==> src/rtl/mult_share_pkg.sv <==
`default_nettype none
// ============================================================================
// Module   : mult_share_pkg
// Purpose  : Shared types and constants for the multiplier-sharing controller.
// Revision : 1.0 - initial release
// ============================================================================
package mult_share_pkg;

  // Controller states, 2-bit encoding
  typedef enum logic [1:0] {
    IDLE  = 2'd0,
    ISSUE = 2'd1,
    DRAIN = 2'd2,
    RESP  = 2'd3
  } state_t;

  // Operand and product widths of the shared multiplier
  localparam int OP_W   = 4;
  localparam int PROD_W = 8;

  // Default watchdog limit per phase (only used when the watchdog is built in)
  localparam int DEFAULT_TIMEOUT_CYCLES = 32;

endpackage : mult_share_pkg
`default_nettype wire

==> src/rtl/mult_rr_pick.sv <==
`default_nettype none
// ============================================================================
// Module   : mult_rr_pick
// Purpose  : Combinational round-robin picker. Finds the first set request
//            bit searching upward from ptr_i, wrapping at NUM_REQ.
// Revision : 1.0 - initial release
// ============================================================================
module mult_rr_pick
  import mult_share_pkg::*;
#(
  parameter int NUM_REQ = 4,
  parameter int IDX_W   = $clog2(NUM_REQ)
) (
  input  logic [NUM_REQ-1:0] req_i,
  input  logic [IDX_W-1:0]   ptr_i,
  output logic [NUM_REQ-1:0] gnt_o,
  output logic [IDX_W-1:0]   idx_o,
  output logic               valid_o
);

  logic [IDX_W-1:0] cand;

  // Walk the requesters starting at the pointer; the first hit wins
  always_comb begin
    gnt_o   = '0;
    idx_o   = '0;
    valid_o = 1'b0;
    cand    = '0;
    for (int k = 0; k < NUM_REQ; k++) begin
      cand = IDX_W'((int'(ptr_i) + k) % NUM_REQ);
      if (!valid_o && req_i[cand]) begin
        valid_o     = 1'b1;
        gnt_o[cand] = 1'b1;
        idx_o       = cand;
      end
    end
  end

endmodule : mult_rr_pick
`default_nettype wire

==> src/rtl/mult_share_ctrl.sv <==
`default_nettype none
// ============================================================================
// Module   : mult_share_ctrl
// Purpose  : Round-robin controller sharing one sequential 4x4 signed
//            multiplier among NUM_REQ requesters. Latches the winner's
//            operands, runs the start/done handshake and returns the product
//            with a one-cycle response pulse.
// Options  : MULT_SHARE_TIMEOUT_EN - adds a per-phase watchdog that aborts a
//            stuck multiplier operation with resp_err=1.
// Revision : 1.0 - initial release
// ============================================================================
module mult_share_ctrl
  import mult_share_pkg::*;
#(
  parameter int NUM_REQ        = 4,
  parameter int TIMEOUT_CYCLES = DEFAULT_TIMEOUT_CYCLES
) (
  input  logic                      clock,
  input  logic                      reset,
  input  logic [NUM_REQ-1:0]        req,
  input  logic [OP_W*NUM_REQ-1:0]   a_in,
  input  logic [OP_W*NUM_REQ-1:0]   b_in,
  output logic [NUM_REQ-1:0]        gnt,
  output logic [NUM_REQ-1:0]        resp_valid,
  output logic [PROD_W-1:0]         resp_product,
  output logic                      resp_err,
  output logic                      busy,
  output logic                      mul_start,
  output logic [OP_W-1:0]           mul_a,
  output logic [OP_W-1:0]           mul_b,
  input  logic [PROD_W-1:0]         mul_product,
  input  logic                      mul_done
);

  localparam int IDX_W = $clog2(NUM_REQ);

  state_t              state_q, state_d;
  logic [NUM_REQ-1:0]  gnt_q, gnt_d;
  logic [IDX_W-1:0]    own_q, own_d;
  logic [IDX_W-1:0]    ptr_q, ptr_d;
  logic [OP_W-1:0]     mul_a_q, mul_a_d;
  logic [OP_W-1:0]     mul_b_q, mul_b_d;
  logic [PROD_W-1:0]   prod_q, prod_d;

  logic [NUM_REQ-1:0]  pick_gnt;
  logic [IDX_W-1:0]    pick_idx;
  logic                pick_valid;

`ifdef MULT_SHARE_TIMEOUT_EN
  localparam int CNT_W = $clog2(TIMEOUT_CYCLES + 1);
  logic [CNT_W-1:0]    cnt_q, cnt_d;
  logic                err_q, err_d;
  logic                w_expired;
  assign w_expired = (cnt_q == CNT_W'(TIMEOUT_CYCLES - 1));
`endif

  mult_rr_pick #(
    .NUM_REQ (NUM_REQ),
    .IDX_W   (IDX_W)
  ) u_pick (
    .req_i   (req),
    .ptr_i   (ptr_q),
    .gnt_o   (pick_gnt),
    .idx_o   (pick_idx),
    .valid_o (pick_valid)
  );

  // Next-state logic: grant, handshake with the multiplier, respond
  always_comb begin
    state_d = state_q;
    gnt_d   = gnt_q;
    own_d   = own_q;
    ptr_d   = ptr_q;
    mul_a_d = mul_a_q;
    mul_b_d = mul_b_q;
    prod_d  = prod_q;
`ifdef MULT_SHARE_TIMEOUT_EN
    cnt_d   = cnt_q;
    err_d   = err_q;
`endif
    case (state_q)
      IDLE: begin
        if (pick_valid) begin
          gnt_d   = pick_gnt;
          own_d   = pick_idx;
          mul_a_d = a_in[pick_idx*OP_W +: OP_W];
          mul_b_d = b_in[pick_idx*OP_W +: OP_W];
          state_d = ISSUE;
`ifdef MULT_SHARE_TIMEOUT_EN
          cnt_d   = '0;
          err_d   = 1'b0;
`endif
        end
      end
      ISSUE: begin
        if (mul_done) begin
          prod_d  = mul_product;
          state_d = DRAIN;
`ifdef MULT_SHARE_TIMEOUT_EN
          cnt_d   = '0;
        end else if (w_expired) begin
          prod_d  = '0;
          err_d   = 1'b1;
          state_d = RESP;
          cnt_d   = '0;
        end else begin
          cnt_d   = cnt_q + 1'b1;
`endif
        end
      end
      DRAIN: begin
        if (!mul_done) begin
          state_d = RESP;
`ifdef MULT_SHARE_TIMEOUT_EN
          cnt_d   = '0;
        end else if (w_expired) begin
          prod_d  = '0;
          err_d   = 1'b1;
          state_d = RESP;
          cnt_d   = '0;
        end else begin
          cnt_d   = cnt_q + 1'b1;
`endif
        end
      end
      RESP: begin
        gnt_d   = '0;
        ptr_d   = (own_q == IDX_W'(NUM_REQ - 1)) ? '0 : own_q + 1'b1;
        state_d = IDLE;
      end
      default: state_d = IDLE;
    endcase
  end

  // State and datapath registers, asynchronously cleared
  always_ff @(posedge clock or posedge reset) begin
    if (reset) begin
      state_q <= IDLE;
      gnt_q   <= '0;
      own_q   <= '0;
      ptr_q   <= '0;
      mul_a_q <= '0;
      mul_b_q <= '0;
      prod_q  <= '0;
    end else begin
      state_q <= state_d;
      gnt_q   <= gnt_d;
      own_q   <= own_d;
      ptr_q   <= ptr_d;
      mul_a_q <= mul_a_d;
      mul_b_q <= mul_b_d;
      prod_q  <= prod_d;
    end
  end

`ifdef MULT_SHARE_TIMEOUT_EN
  // Watchdog counter and sticky error flag
  always_ff @(posedge clock or posedge reset) begin
    if (reset) begin
      cnt_q <= '0;
      err_q <= 1'b0;
    end else begin
      cnt_q <= cnt_d;
      err_q <= err_d;
    end
  end
  assign resp_err = err_q;
`else
  // Without the watchdog the error flag can never rise (limit is never negative)
  assign resp_err = (TIMEOUT_CYCLES < 0);
`endif

  assign gnt          = gnt_q;
  assign resp_valid   = (state_q == RESP) ? gnt_q : '0;
  assign resp_product = prod_q;
  assign busy         = (state_q != IDLE);
  assign mul_start    = (state_q == ISSUE);
  assign mul_a        = mul_a_q;
  assign mul_b        = mul_b_q;

endmodule : mult_share_ctrl
`default_nettype wire

==> config.mk <==
export PLATFORM = asap7
export DESIGN_NAME = mult_share_ctrl
export DESIGN_NICKNAME = d
export VERILOG_FILES = /design/src/rtl/mult_share_pkg.sv /design/src/rtl/mult_rr_pick.sv /design/src/rtl/mult_share_ctrl.sv
export SDC_FILE = /design/constraint.sdc
export NUM_CORES = 1
export LEC_CHECK = 0
export ABC_AREA = 1
export ABC_CLOCK_PERIOD_IN_PS = 280
export BUFFER_PORTS_ARGS = -buffer_cell BUFx4_ASAP7_75t_R
export CAP_MARGIN = 20
export CORE_UTILIZATION = 24
export CORNER = BC
export CTS_CLUSTER_DIAMETER = 15
export CTS_CLUSTER_SIZE = 24
export DETAILED_ROUTE_END_ITERATION = 8
export GPL_TIMING_DRIVEN = 0
export SLEW_MARGIN = 20
export SYNTH_ARGS = -nofsm -noshare
export SYNTH_HDL_FRONTEND = slang
export SYNTH_SLANG_ARGS = --single-unit
==> constraint.sdc <==
# times in ps, capacitances in fF
create_clock -name clock -period 280 [get_ports clock]
set_input_delay 70 -clock clock [delete_from_list [all_inputs] [get_ports clock]]
set_output_delay 70 -clock clock [all_outputs]
set_load 10 [all_outputs]
==> qor.tcl, run 1 <==
set qor(die_w_um) 13.8
set qor(synthToLayoutAreaGrowth_pct) 36.3
set qor(routed_wire_length_per_instance_um) 1.48
set qor(first_pass_grt_wire_length_um) 1150
set qor(initial_core_util_pct) 24.5
set qor(cts_num_sinks) 26
set qor(synth_top_area_share_pct) 29.4
set qor(syn_inst) 272
set qor(drc_errors) 0
set qor(fmax_mhz) 3740
set qor(hold_class) {flip-flop to flip-flop}
set qor(global_route.usage.total_pct) 4.55
set qor(worst_hold_path.endpoint) {own_q[1]}
set qor(cp_data_arrival_time_ps) 297
set qor(yosys_register_bits) 26
set qor(timing.max_cap.violations) 0
set qor(drt-initial-drc-count) 31
set qor(die_h_um) 13.8
set qor(p_total_uw) 1830
set qor(ctsLongestPathBuffers) 2
set qor(outcome) {finished, final reports clean}
set qor(pin_count) 74
set qor(synthesis.area_per_instance_um2) 0.123
set qor(dr.pass1.iters) 3
set qor(hpwlAfterDp_um) 579
set qor(p_leak_uw) 0.0250
set qor(vias) 2465
set qor(synthFlopType) {DFFASRHQNx1_ASAP7_75t_R}
set qor(worst-r2r-setup-slack_ps) 13
set qor(setup_viol_count_final) 0
set qor(critical_path_class) {flip-flop to flip-flop}
set qor(layout.cells.most_common) {BUFx4_ASAP7_75t_R}
set qor(worstPathMaxFanout) 10
set qor(synth.area.top_cells) {DFFASRHQNx1_ASAP7_75t_R, NOR2x1_ASAP7_75t_R, AOI21x1_ASAP7_75t_R}
set qor(clock_tree_from_tritoncts) {done}
set qor(setup.worst_path.end_class) {flip-flop}
set qor(yosys_warnings) 1
set qor(grt_pass1_vias) 2497
set qor(drt-vias-per-instance) 5.27
set qor(antennaDiodeCount) 0
set qor(port-buffer-count) 72
set qor(ir_drop_mv) 7.84
set qor(synth_async_sr_flop_share_pct) 100
set qor(fin_worst_skew_ps) 2.14
set qor(relSlewSlack_pct) 47.9
set qor(final_core_util_pct) 33.4
set qor(hold_path_startpoint) {own_q[1]}
set qor(yosys.cell_types.count) 31
set qor(timing.final.max_slew_violations) 0
set qor(num_rows) 43
set qor(dieArea_um2) 191
set qor(reg2reg_to) {mul_b[2]}
set qor(clk-insertion-delay-late_ps) 41
set qor(critPathRequiredTime_ps) 310
set qor(min_period_over_period_pct) 95.4
set qor(synth.yosys.seq_area_share_pct) 29.4
set qor(clockRootBuffer) {BUFx4_ASAP7_75t_R}
set qor(cts.clk_slew.worst_paths_ps) 21
set qor(maximum_number_of_pins_on_one_net_before_global_route_repair) 27
set qor(synthDominantAreaCellType) {DFFASRHQNx1_ASAP7_75t_R}
set qor(tightestPinTransition_ps) 167
set qor(startpoint_type) {flip-flop}
set qor(globalRouteOverflowTotal) 0
set qor(number_of_buffers_created_by_cts) 3
set qor(drive_above_1_share_pct) 35.9
set qor(antenna_violating_nets_post_route) 0
set qor(finalNetCount) 430
set qor(power.density_cell_area_mw_per_mm2) 40100
set qor(hold_depth) 1
set qor(finalHoldViolCount) 0
set qor(synth.cell_area_um2) 33.5
set qor(r2r.worst_path.cells) 13
set qor(clock_tree.htree_level_count) 1
set qor(route.final.wire_length_um) 691
set qor(place_congestion) 0.524
set qor(mostFrequentLayoutCells) {BUFx4_ASAP7_75t_R, NOR2x1_ASAP7_75t_R, INVx1_ASAP7_75t_R, AOI21x1_ASAP7_75t_R}
set qor(reg_to_reg_startpoint) {ptr_q[0]}
set qor(grt_setup_unrepaired) {false}
set qor(final_period_minus_worst_setup_slack_ps) 267
set qor(core_area_um2) 137
[registers in the layout (all words and copies together), names as in the netlist]
register	count
mul_a	4
gnt	4
ptr_q	2
mul_b	4
state_q	2
resp_product	8
own_q	2
[layout make-up]
cell class	instances	area, um^2
sequential	26	9.86
tap	86	2.51
clock inverter	1	0.0729
buffer	10	1.53
tie	27	1.18
multi-input combinational	185	19.8
clock buffer	3	0.306
timing repair buffer	81	8.19
inverter	49	2.29
fill	706	91.0
[worst max-delay path by stage]
stage / slack, ps / from / to
finish: 13 / ptr_q[0] / mul_b[2]
CTS: 8 / ptr_q[0] / mul_b[3]
global route: 2 / ptr_q[0] / mul_b[3]
floorplan: 30 / ptr_q[0] / mul_a[1]
global placement: -5 / req[1] / mul_b[1]
detailed placement: -6 / req[1] / mul_a[1]
[metrics by stage]
step | cells | area, um^2 | TNS, ps | hold slack, ps | setup slack (ps)
2_1_floorplan | 297 | 34.6 | 0 | 38.3 | 29.8
3_3_place_gp | 455 | 44.5 | -23.3 | 39.7 | -5.11
3_5_place_dp | 455 | 44.5 | -26.1 | 40.0 | -6.18
4_1_cts | 459 | 44.8 | 0 | 40.2 | 8.22
5_1_grt | 468 | 45.7 | 0 | 42.2 | 1.69
6_report | 468 | 45.7 | 0 | 39.7 | 12.8
[where the power goes]
| group | internal, uW | switching (uW) | total (uW) | leakage [uW] |
|---|---|---|---|---|
| clock network | 28.0 | 45.2 | 73.2 | 0.000277 |
| registers | 238 | 47.6 | 285 | 0.00298 |
| logic | 574 | 900 | 1470 | 0.0218 |
| total | 840 | 993 | 1830 | 0.0250 |
[synth_stat cells (4+ instances only)]
cell / n
AND2x2_ASAP7_75t_R: 7
NOR2x1_ASAP7_75t_R: 46
OR2x2_ASAP7_75t_R: 10
DFFASRHQNx1_ASAP7_75t_R: 26
AOI21x1_ASAP7_75t_R: 31
OAI21x1_ASAP7_75t_R: 15
NAND2x2_ASAP7_75t_R: 12
AO21x1_ASAP7_75t_R: 13
AND3x1_ASAP7_75t_R: 10
NAND3x1_ASAP7_75t_R: 4
INVx1_ASAP7_75t_R: 45
NAND2x1_ASAP7_75t_R: 22
[cell families (layout without fill, tap and decap cells)]
family	Yosys count	in the layout	synth area share (%)
AND/OR/NAND/NOR	117	117	35.5
XOR/XNOR	3	3	1.48
flip-flops	26	26	29.4
AO/OA/AOI/OAI	65	65	22.0
other	2	27	0.261
buffers and inverters	59	144	11.4
[critical path, cell delays in order, from the launching register on]
cell and delay [ps]:
DFFASRHQNx1_ASAP7_75t_R 50, BUFx12f_ASAP7_75t_R 19, INVx8_ASAP7_75t_R 9, NOR2x1_ASAP7_75t_R 13, NOR2x1_ASAP7_75t_R 18, NOR2x1_ASAP7_75t_R 19
INVx2_ASAP7_75t_R 12, OAI21x1_ASAP7_75t_R 19, NAND2x2_ASAP7_75t_R 16, NAND2x2_ASAP7_75t_R 18, BUFx3_ASAP7_75t_R 19, OR2x2_ASAP7_75t_R 16
AOI21x1_ASAP7_75t_R 10, NAND2x2_ASAP7_75t_R 10
[per-layer routing]
metal / wire length (um) / up-vias / GRT usage, %
M1: - / 1031 / -
M2: 290 / 1299 / 10.1
M3: 313 / 103 / 8.69
M4: 58 / 32 / 2.23
M5: 29 / 0 / 1.23
M6: 0 / 0 / 0
M7: 0 / - / 0
[repair_timing]
item,4_1_cts,5_1_grt
gates resized for setup,0,0
setup buffers,0,9
setup endpoints to repair,0,8
hold endpoints to repair,0,0
hold buffers,0,0
Power figures use the tool's default switching activity.
==> run 2: changes to the inputs <==
--- a/config.mk
+++ b/config.mk
@@ -7,7 +7,7 @@
 export LEC_CHECK = 0
 export ABC_AREA = 1
 export ABC_CLOCK_PERIOD_IN_PS = 280
-export BUFFER_PORTS_ARGS = -buffer_cell BUFx4_ASAP7_75t_R
+export BUFFER_PORTS_ARGS = -buffer_cell BUFx2_ASAP7_75t_R
 export CAP_MARGIN = 20
 export CORE_UTILIZATION = 24
 export CORNER = BC
==> run 2 against run 1 <==
Against the previous run: die area stayed put; sequential share of layout area is 1.1 points higher; largest cell class unchanged; critical path type unchanged; largest power group unchanged; worst hold slack worse by 0.41 ps; first-iteration DRC count is 29% higher; worst setup slack worse by 0.47 ps.
==> qor.tcl, run 2 (synthesized netlist as in run 1, its figures left out) <==
set qor(outcome) {finished, final reports clean}
set qor(drc_errors) 0
set qor(fin_worst_skew_ps) 1.67
set qor(drt-initial-drc-count) 40
set qor(die_h_um) 13.8
set qor(timing.max_cap.violations) 0
set qor(setup_viol_count_final) 0
set qor(mostFrequentLayoutCells) {BUFx2_ASAP7_75t_R, NOR2x1_ASAP7_75t_R, INVx1_ASAP7_75t_R, AOI21x1_ASAP7_75t_R}
set qor(worstPathMaxFanout) 10
set qor(cts.repair.resized) 0
set qor(die_w_um) 13.8
set qor(cp_data_arrival_time_ps) 298
set qor(global_route.usage.total_pct) 4.45
set qor(cts.clk_slew.worst_paths_ps) 22
set qor(drive_above_1_share_pct) 35.7
set qor(nFillCells) 687
set qor(globalRouteOverflowTotal) 0
set qor(layout.cells.most_common) {BUFx2_ASAP7_75t_R}
set qor(finalNetCount) 429
set qor(grt_pass1_vias) 2493
set qor(p_leak_uw) 0.0227
set qor(core_area_um2) 137
set qor(dieArea_um2) 191
set qor(drt-vias-per-instance) 5.21
set qor(antenna_violating_nets_post_route) 0
set qor(antennaDiodeCount) 0
set qor(tightestPinTransition_ps) 174
set qor(min_period_over_period_pct) 95.6
set qor(num_rows) 43
set qor(dr.pass1.iters) 2
set qor(clockRootBuffer) {BUFx4_ASAP7_75t_R}
set qor(hold_class) {input port to flip-flop}
set qor(critical_path_class) {flip-flop to flip-flop}
set qor(maximum_number_of_pins_on_one_net_before_global_route_repair) 27
set qor(fin_worst_hold_slack_ps) 39.3
set qor(ir_drop_mv) 6.56
set qor(pin_count) 74
set qor(first_pass_grt_wire_length_um) 1140
set qor(setup.worst_path.end_class) {flip-flop}
set qor(place_congestion) 0.530
set qor(number_of_buffers_created_by_cts) 3
set qor(finalHoldViolCount) 0
set qor(relSlewSlack_pct) 45.5
set qor(routed_wire_length_per_instance_um) 1.49
set qor(initial_core_util_pct) 24.5
set qor(cts_num_sinks) 26
set qor(ctsLongestPathBuffers) 2
set qor(critPathRequiredTime_ps) 310
set qor(port-buffer-count) 72
set qor(final_period_minus_worst_setup_slack_ps) 268
set qor(largest_register_ff_count) 8
set qor(startpoint_type) {flip-flop}
set qor(power.density_cell_area_mw_per_mm2) 41000
set qor(clk-insertion-delay-late_ps) 40
set qor(final_core_util_pct) 31.9
set qor(clock_tree.htree_level_count) 1
set qor(clock_tree_from_tritoncts) {done}
set qor(route.final.wire_length_um) 698
set qor(vias) 2432
set qor(hpwlAfterDp_um) 590
set qor(synthToLayoutAreaGrowth_pct) 30.0
set qor(timing.final.max_slew_violations) 0
set qor(fmax_mhz) 3740
==> run 2: metrics by stage <==
stage	setup WS, ps	TNS (ps)	power [uW]	cells	area (um^2)
floorplan	29.8	0	1490	297	34.6
global placement	-4.48	-19.6	1650	455	42.4
detailed placement	-4.92	-22.2	1660	455	42.4
CTS	8.29	0	1730	459	42.7
global route	-1.43	-1.74	1860	467	43.6
finish	12.3	0	1790	467	43.6
==> run 2: area by class of cell <==
cell class | count | area [um^2] | share of cell area [%]
Timing Repair Buffer | 80 | 6.07 | 13.9
Multi-Input combinational cell | 185 | 19.8 | 45.3
Buffer | 10 | 1.53 | 3.51
Tap cell | 86 | 2.51 | 5.76
Inverter | 49 | 2.29 | 5.25
Tie cell | 27 | 1.18 | 2.71
Clock buffer | 3 | 0.306 | 0.703
Sequential cell | 26 | 9.86 | 22.6
Clock inverter | 1 | 0.0729 | 0.167
==> run 2: what timing repair did <==
action,CTS,global route
hold buffers,0,0
endpoints found under the setup margin,0,8
endpoints found under the hold margin,0,0
setup buffers,0,8
==> run 2: final timing paths <==
path | startpoint | to | slack [ps] | cells past startpoint
min in group asynchronous | reset | mul_b[3] | 65 | 2
setup reg to reg | ptr_q[0] | mul_b[0] | 12 | 10
hold / removal | mul_product[4] | resp_product[4] | 39 | 2
hold reg to reg | own_q[1] | own_q[1] | 40 | 1
setup / recovery | ptr_q[0] | mul_b[0] | 12 | 10
max in group asynchronous | reset | state_q[0] | 183 | 2
==> run 2: routing by layer <==
layer | vias up | routed length [um] | GRT usage (%)
M4 | 30 | 68 | 2.23
M6 | 0 | 0 | 0
M2 | 1257 | 269 | 9.39
M5 | 0 | 27 | 1.01
M3 | 117 | 332 | 9.04
M7 | - | 0 | 0
M1 | 1028 | - | -
==> run 2: where the power goes <==
group	internal [uW]	total (uW)	leakage [uW]	switching, uW
clock	27.9	71.5	0.000277	43.6
combinational	528	1430	0.0195	902
sequential	238	285	0.00298	46.9
==> run 2: critical path: stages, from the launching register on <==
cell,delay [ps]
DFFASRHQNx1_ASAP7_75t_R,50
BUFx12f_ASAP7_75t_R,19
XOR2x1_ASAP7_75t_R,27
OAI21x1_ASAP7_75t_R,22
AOI21x1_ASAP7_75t_R,26
AOI21x1_ASAP7_75t_R,21
NAND2x2_ASAP7_75t_R,29
NAND2x2_ASAP7_75t_R,21
AOI21x1_ASAP7_75t_R,16
NAND2x1_ASAP7_75t_R,12
NAND2x2_ASAP7_75t_R,8
==> run 3: changes to the inputs <==
--- a/config.mk
+++ b/config.mk
@@ -15,7 +15,8 @@
 export CTS_CLUSTER_SIZE = 24
 export DETAILED_ROUTE_END_ITERATION = 8
 export GPL_TIMING_DRIVEN = 0
-export SLEW_MARGIN = 20
+export REMOVE_ABC_BUFFERS = 1
+export SLEW_MARGIN = 25
 export SYNTH_ARGS = -nofsm -noshare
 export SYNTH_HDL_FRONTEND = slang
 export SYNTH_SLANG_ARGS = --single-unit
==> run 3 against run 2 <==
Against the previous run: final cell count decreased by 0.21%; routed wire length decreased by 2.0%; die area unchanged; flip-flop and latch count unchanged; clock skew increased by 0.23 ps; critical path depth increased by 4; sequential power about the same; worst hold slack improved by 0.23 ps; highest routed layer unchanged.
==> qor.tcl, run 3 (synthesized netlist as in run 1, its figures left out) <==
set qor(outcome) {finished, final reports clean}
set qor(antenna_violating_nets_post_route) 0
set qor(totalNegativeSetupSlack_ps) 0
set qor(drc_errors) 0
set qor(ctsLongestPathBuffers) 2
set qor(first_pass_grt_wire_length_um) 1140
set qor(power.density_cell_area_mw_per_mm2) 41100
set qor(final_period_minus_worst_setup_slack_ps) 262
set qor(clockRootBuffer) {BUFx4_ASAP7_75t_R}
set qor(hold_depth) 2
set qor(multi_input_comb_area_um2) 19.8
set qor(antennaDiodeCount) 0
set qor(critical_path_class) {flip-flop to flip-flop}
set qor(cts.clk_slew.worst_paths_ps) 21
set qor(setup_viol_count_final) 0
set qor(place_congestion) 0.522
set qor(globalRouteOverflowTotal) 0
set qor(ir_drop_mv) 6.84
set qor(grt_pass1_vias) 2455
set qor(globalRoutem3Util_pct) 9.12
set qor(cts_num_sinks) 26
set qor(tightestPinTransition_ps) 166
set qor(hpwlAfterDp_um) 544
set qor(drt-initial-drc-count) 26
set qor(detail_route.wirelength.m2_um) 261
set qor(maximum_number_of_pins_on_one_net_before_global_route_repair) 27
set qor(core_area_um2) 137
set qor(port-buffer-count) 72
set qor(routed_wire_length_per_instance_um) 1.47
set qor(global_route.usage.total_pct) 4.48
set qor(timing.final.max_slew_violations) 0
set qor(dieArea_um2) 191
set qor(fmax_mhz) 3810
set qor(m3RoutedLength_um) 329
set qor(relSlewSlack_pct) 48.0
set qor(timing.max_cap.violations) 0
set qor(layout.cell_area.non_filler_um2) 43.2
set qor(setup.worst_path.end_class) {flip-flop}
set qor(r2r.worst_path.cells) 14
set qor(drive_above_1_share_pct) 35.5
set qor(finalNetCount) 428
set qor(clock_tree_from_tritoncts) {done}
set qor(fin_worst_skew_ps) 1.90
set qor(drt-vias-per-instance) 5.28
set qor(route.final.wire_length_um) 684
set qor(number_of_buffers_created_by_cts) 3
set qor(layout.cells.most_common) {BUFx2_ASAP7_75t_R}
set qor(mostFrequentLayoutCells) {BUFx2_ASAP7_75t_R, NOR2x1_ASAP7_75t_R, INVx1_ASAP7_75t_R, AOI21x1_ASAP7_75t_R}
set qor(wl_m4_um) 60
set qor(largest_register_ff_count) 8
set qor(busiest_layer) {M2}
set qor(min_period_over_period_pct) 93.7
set qor(finalHoldViolCount) 0
set qor(placed_area_um2) 41.0
set qor(worstPathMaxFanout) 9
set qor(use_m2_pct) 9.37
set qor(ff_latch_area_um2) 9.86
set qor(vias) 2461
set qor(startpoint_type) {flip-flop}
set qor(grt_setup_unrepaired) {false}
set qor(hold_class) {input port to flip-flop}
set qor(cp_data_arrival_time_ps) 293
set qor(critPathRequiredTime_ps) 310
set qor(synthToLayoutAreaGrowth_pct) 28.9
set qor(die_h_um) 13.8
set qor(initial_core_util_pct) 24.5
set qor(nFillCells) 654
set qor(dr.pass1.iters) 3
set qor(clk-insertion-delay-late_ps) 40
set qor(pin_count) 74
set qor(clock_tree.htree_level_count) 1
set qor(p_leak_uw) 0.0223
set qor(die_w_um) 13.8
set qor(num_rows) 43
set qor(groute.layer.m4.usage_pct) 2.16
[run 3: cell type report]
class	instances	area share (%)
sequential	26	22.8
inverter	49	5.30
tie	27	2.73
timing repair buffer	89	16.5
clock buffer	4	1.11
multi-input combinational	185	45.7
tap	86	5.80
[run 3: metal layers]
layer	share of wire [%]	vias to the layer above
M4	8.8	37
M5	4.8	0
M1	-	1026
M3	48	118
M7	0	-
M2	38	1280
M6	0	0
[run 3: path summary, 6_finish.rpt]
kind                           startpoint               to  slack [ps]
max                              ptr_q[0]         mul_a[2]          18
min                        mul_product[1]  resp_product[1]          40
max reg2reg                      ptr_q[0]         mul_a[2]          18
min reg2reg                      own_q[1]         own_q[1]          40
max in group asynchronous           reset       state_q[1]         187
min in group asynchronous           reset  resp_product[0]          69
[run 3: power breakdown]
group	internal [uW]	switching, uW	leakage, uW
clock network	42.0	42.9	0.000381
registers	238	44.5	0.00298
logic	507	901	0.0190
[run 3: stage by stage]
stage	setup slack [ps]	cells	hold slack [ps]	util, %	total power, uW
2_1_floorplan	-69.4	287	38.3	-	1420
3_3_place_gp	-103	445	39.7	29.9	1580
3_5_place_dp	-97.2	446	40.0	30.0	1600
4_1_cts	11.4	465	38.9	31.6	1780
5_1_grt	8.46	466	38.0	31.6	1850
6_report	17.7	466	39.6	31.6	1780
[run 3: worst max-delay path: stages (launching register included)]
cell and delay (ps):
DFFASRHQNx1_ASAP7_75t_R 45, BUFx3_ASAP7_75t_R 26, INVx8_ASAP7_75t_R 12, NOR2x1_ASAP7_75t_R 13
NOR2x1_ASAP7_75t_R 18, NOR2x1_ASAP7_75t_R 19, INVx2_ASAP7_75t_R 13, OAI21x1_ASAP7_75t_R 14
NAND2x2_ASAP7_75t_R 15, NAND2x2_ASAP7_75t_R 9, BUFx6f_ASAP7_75t_R 16, BUFx6f_ASAP7_75t_R 15
AOI21x1_ASAP7_75t_R 9, AOI21x1_ASAP7_75t_R 9, AOI21x1_ASAP7_75t_R 10
[run 3: repair_timing]
action	CTS	global route
setup buffers	15	1
endpoints found under the setup margin	15	3
pin swaps	4	1
hold buffers	0	0
resized for setup	0	0
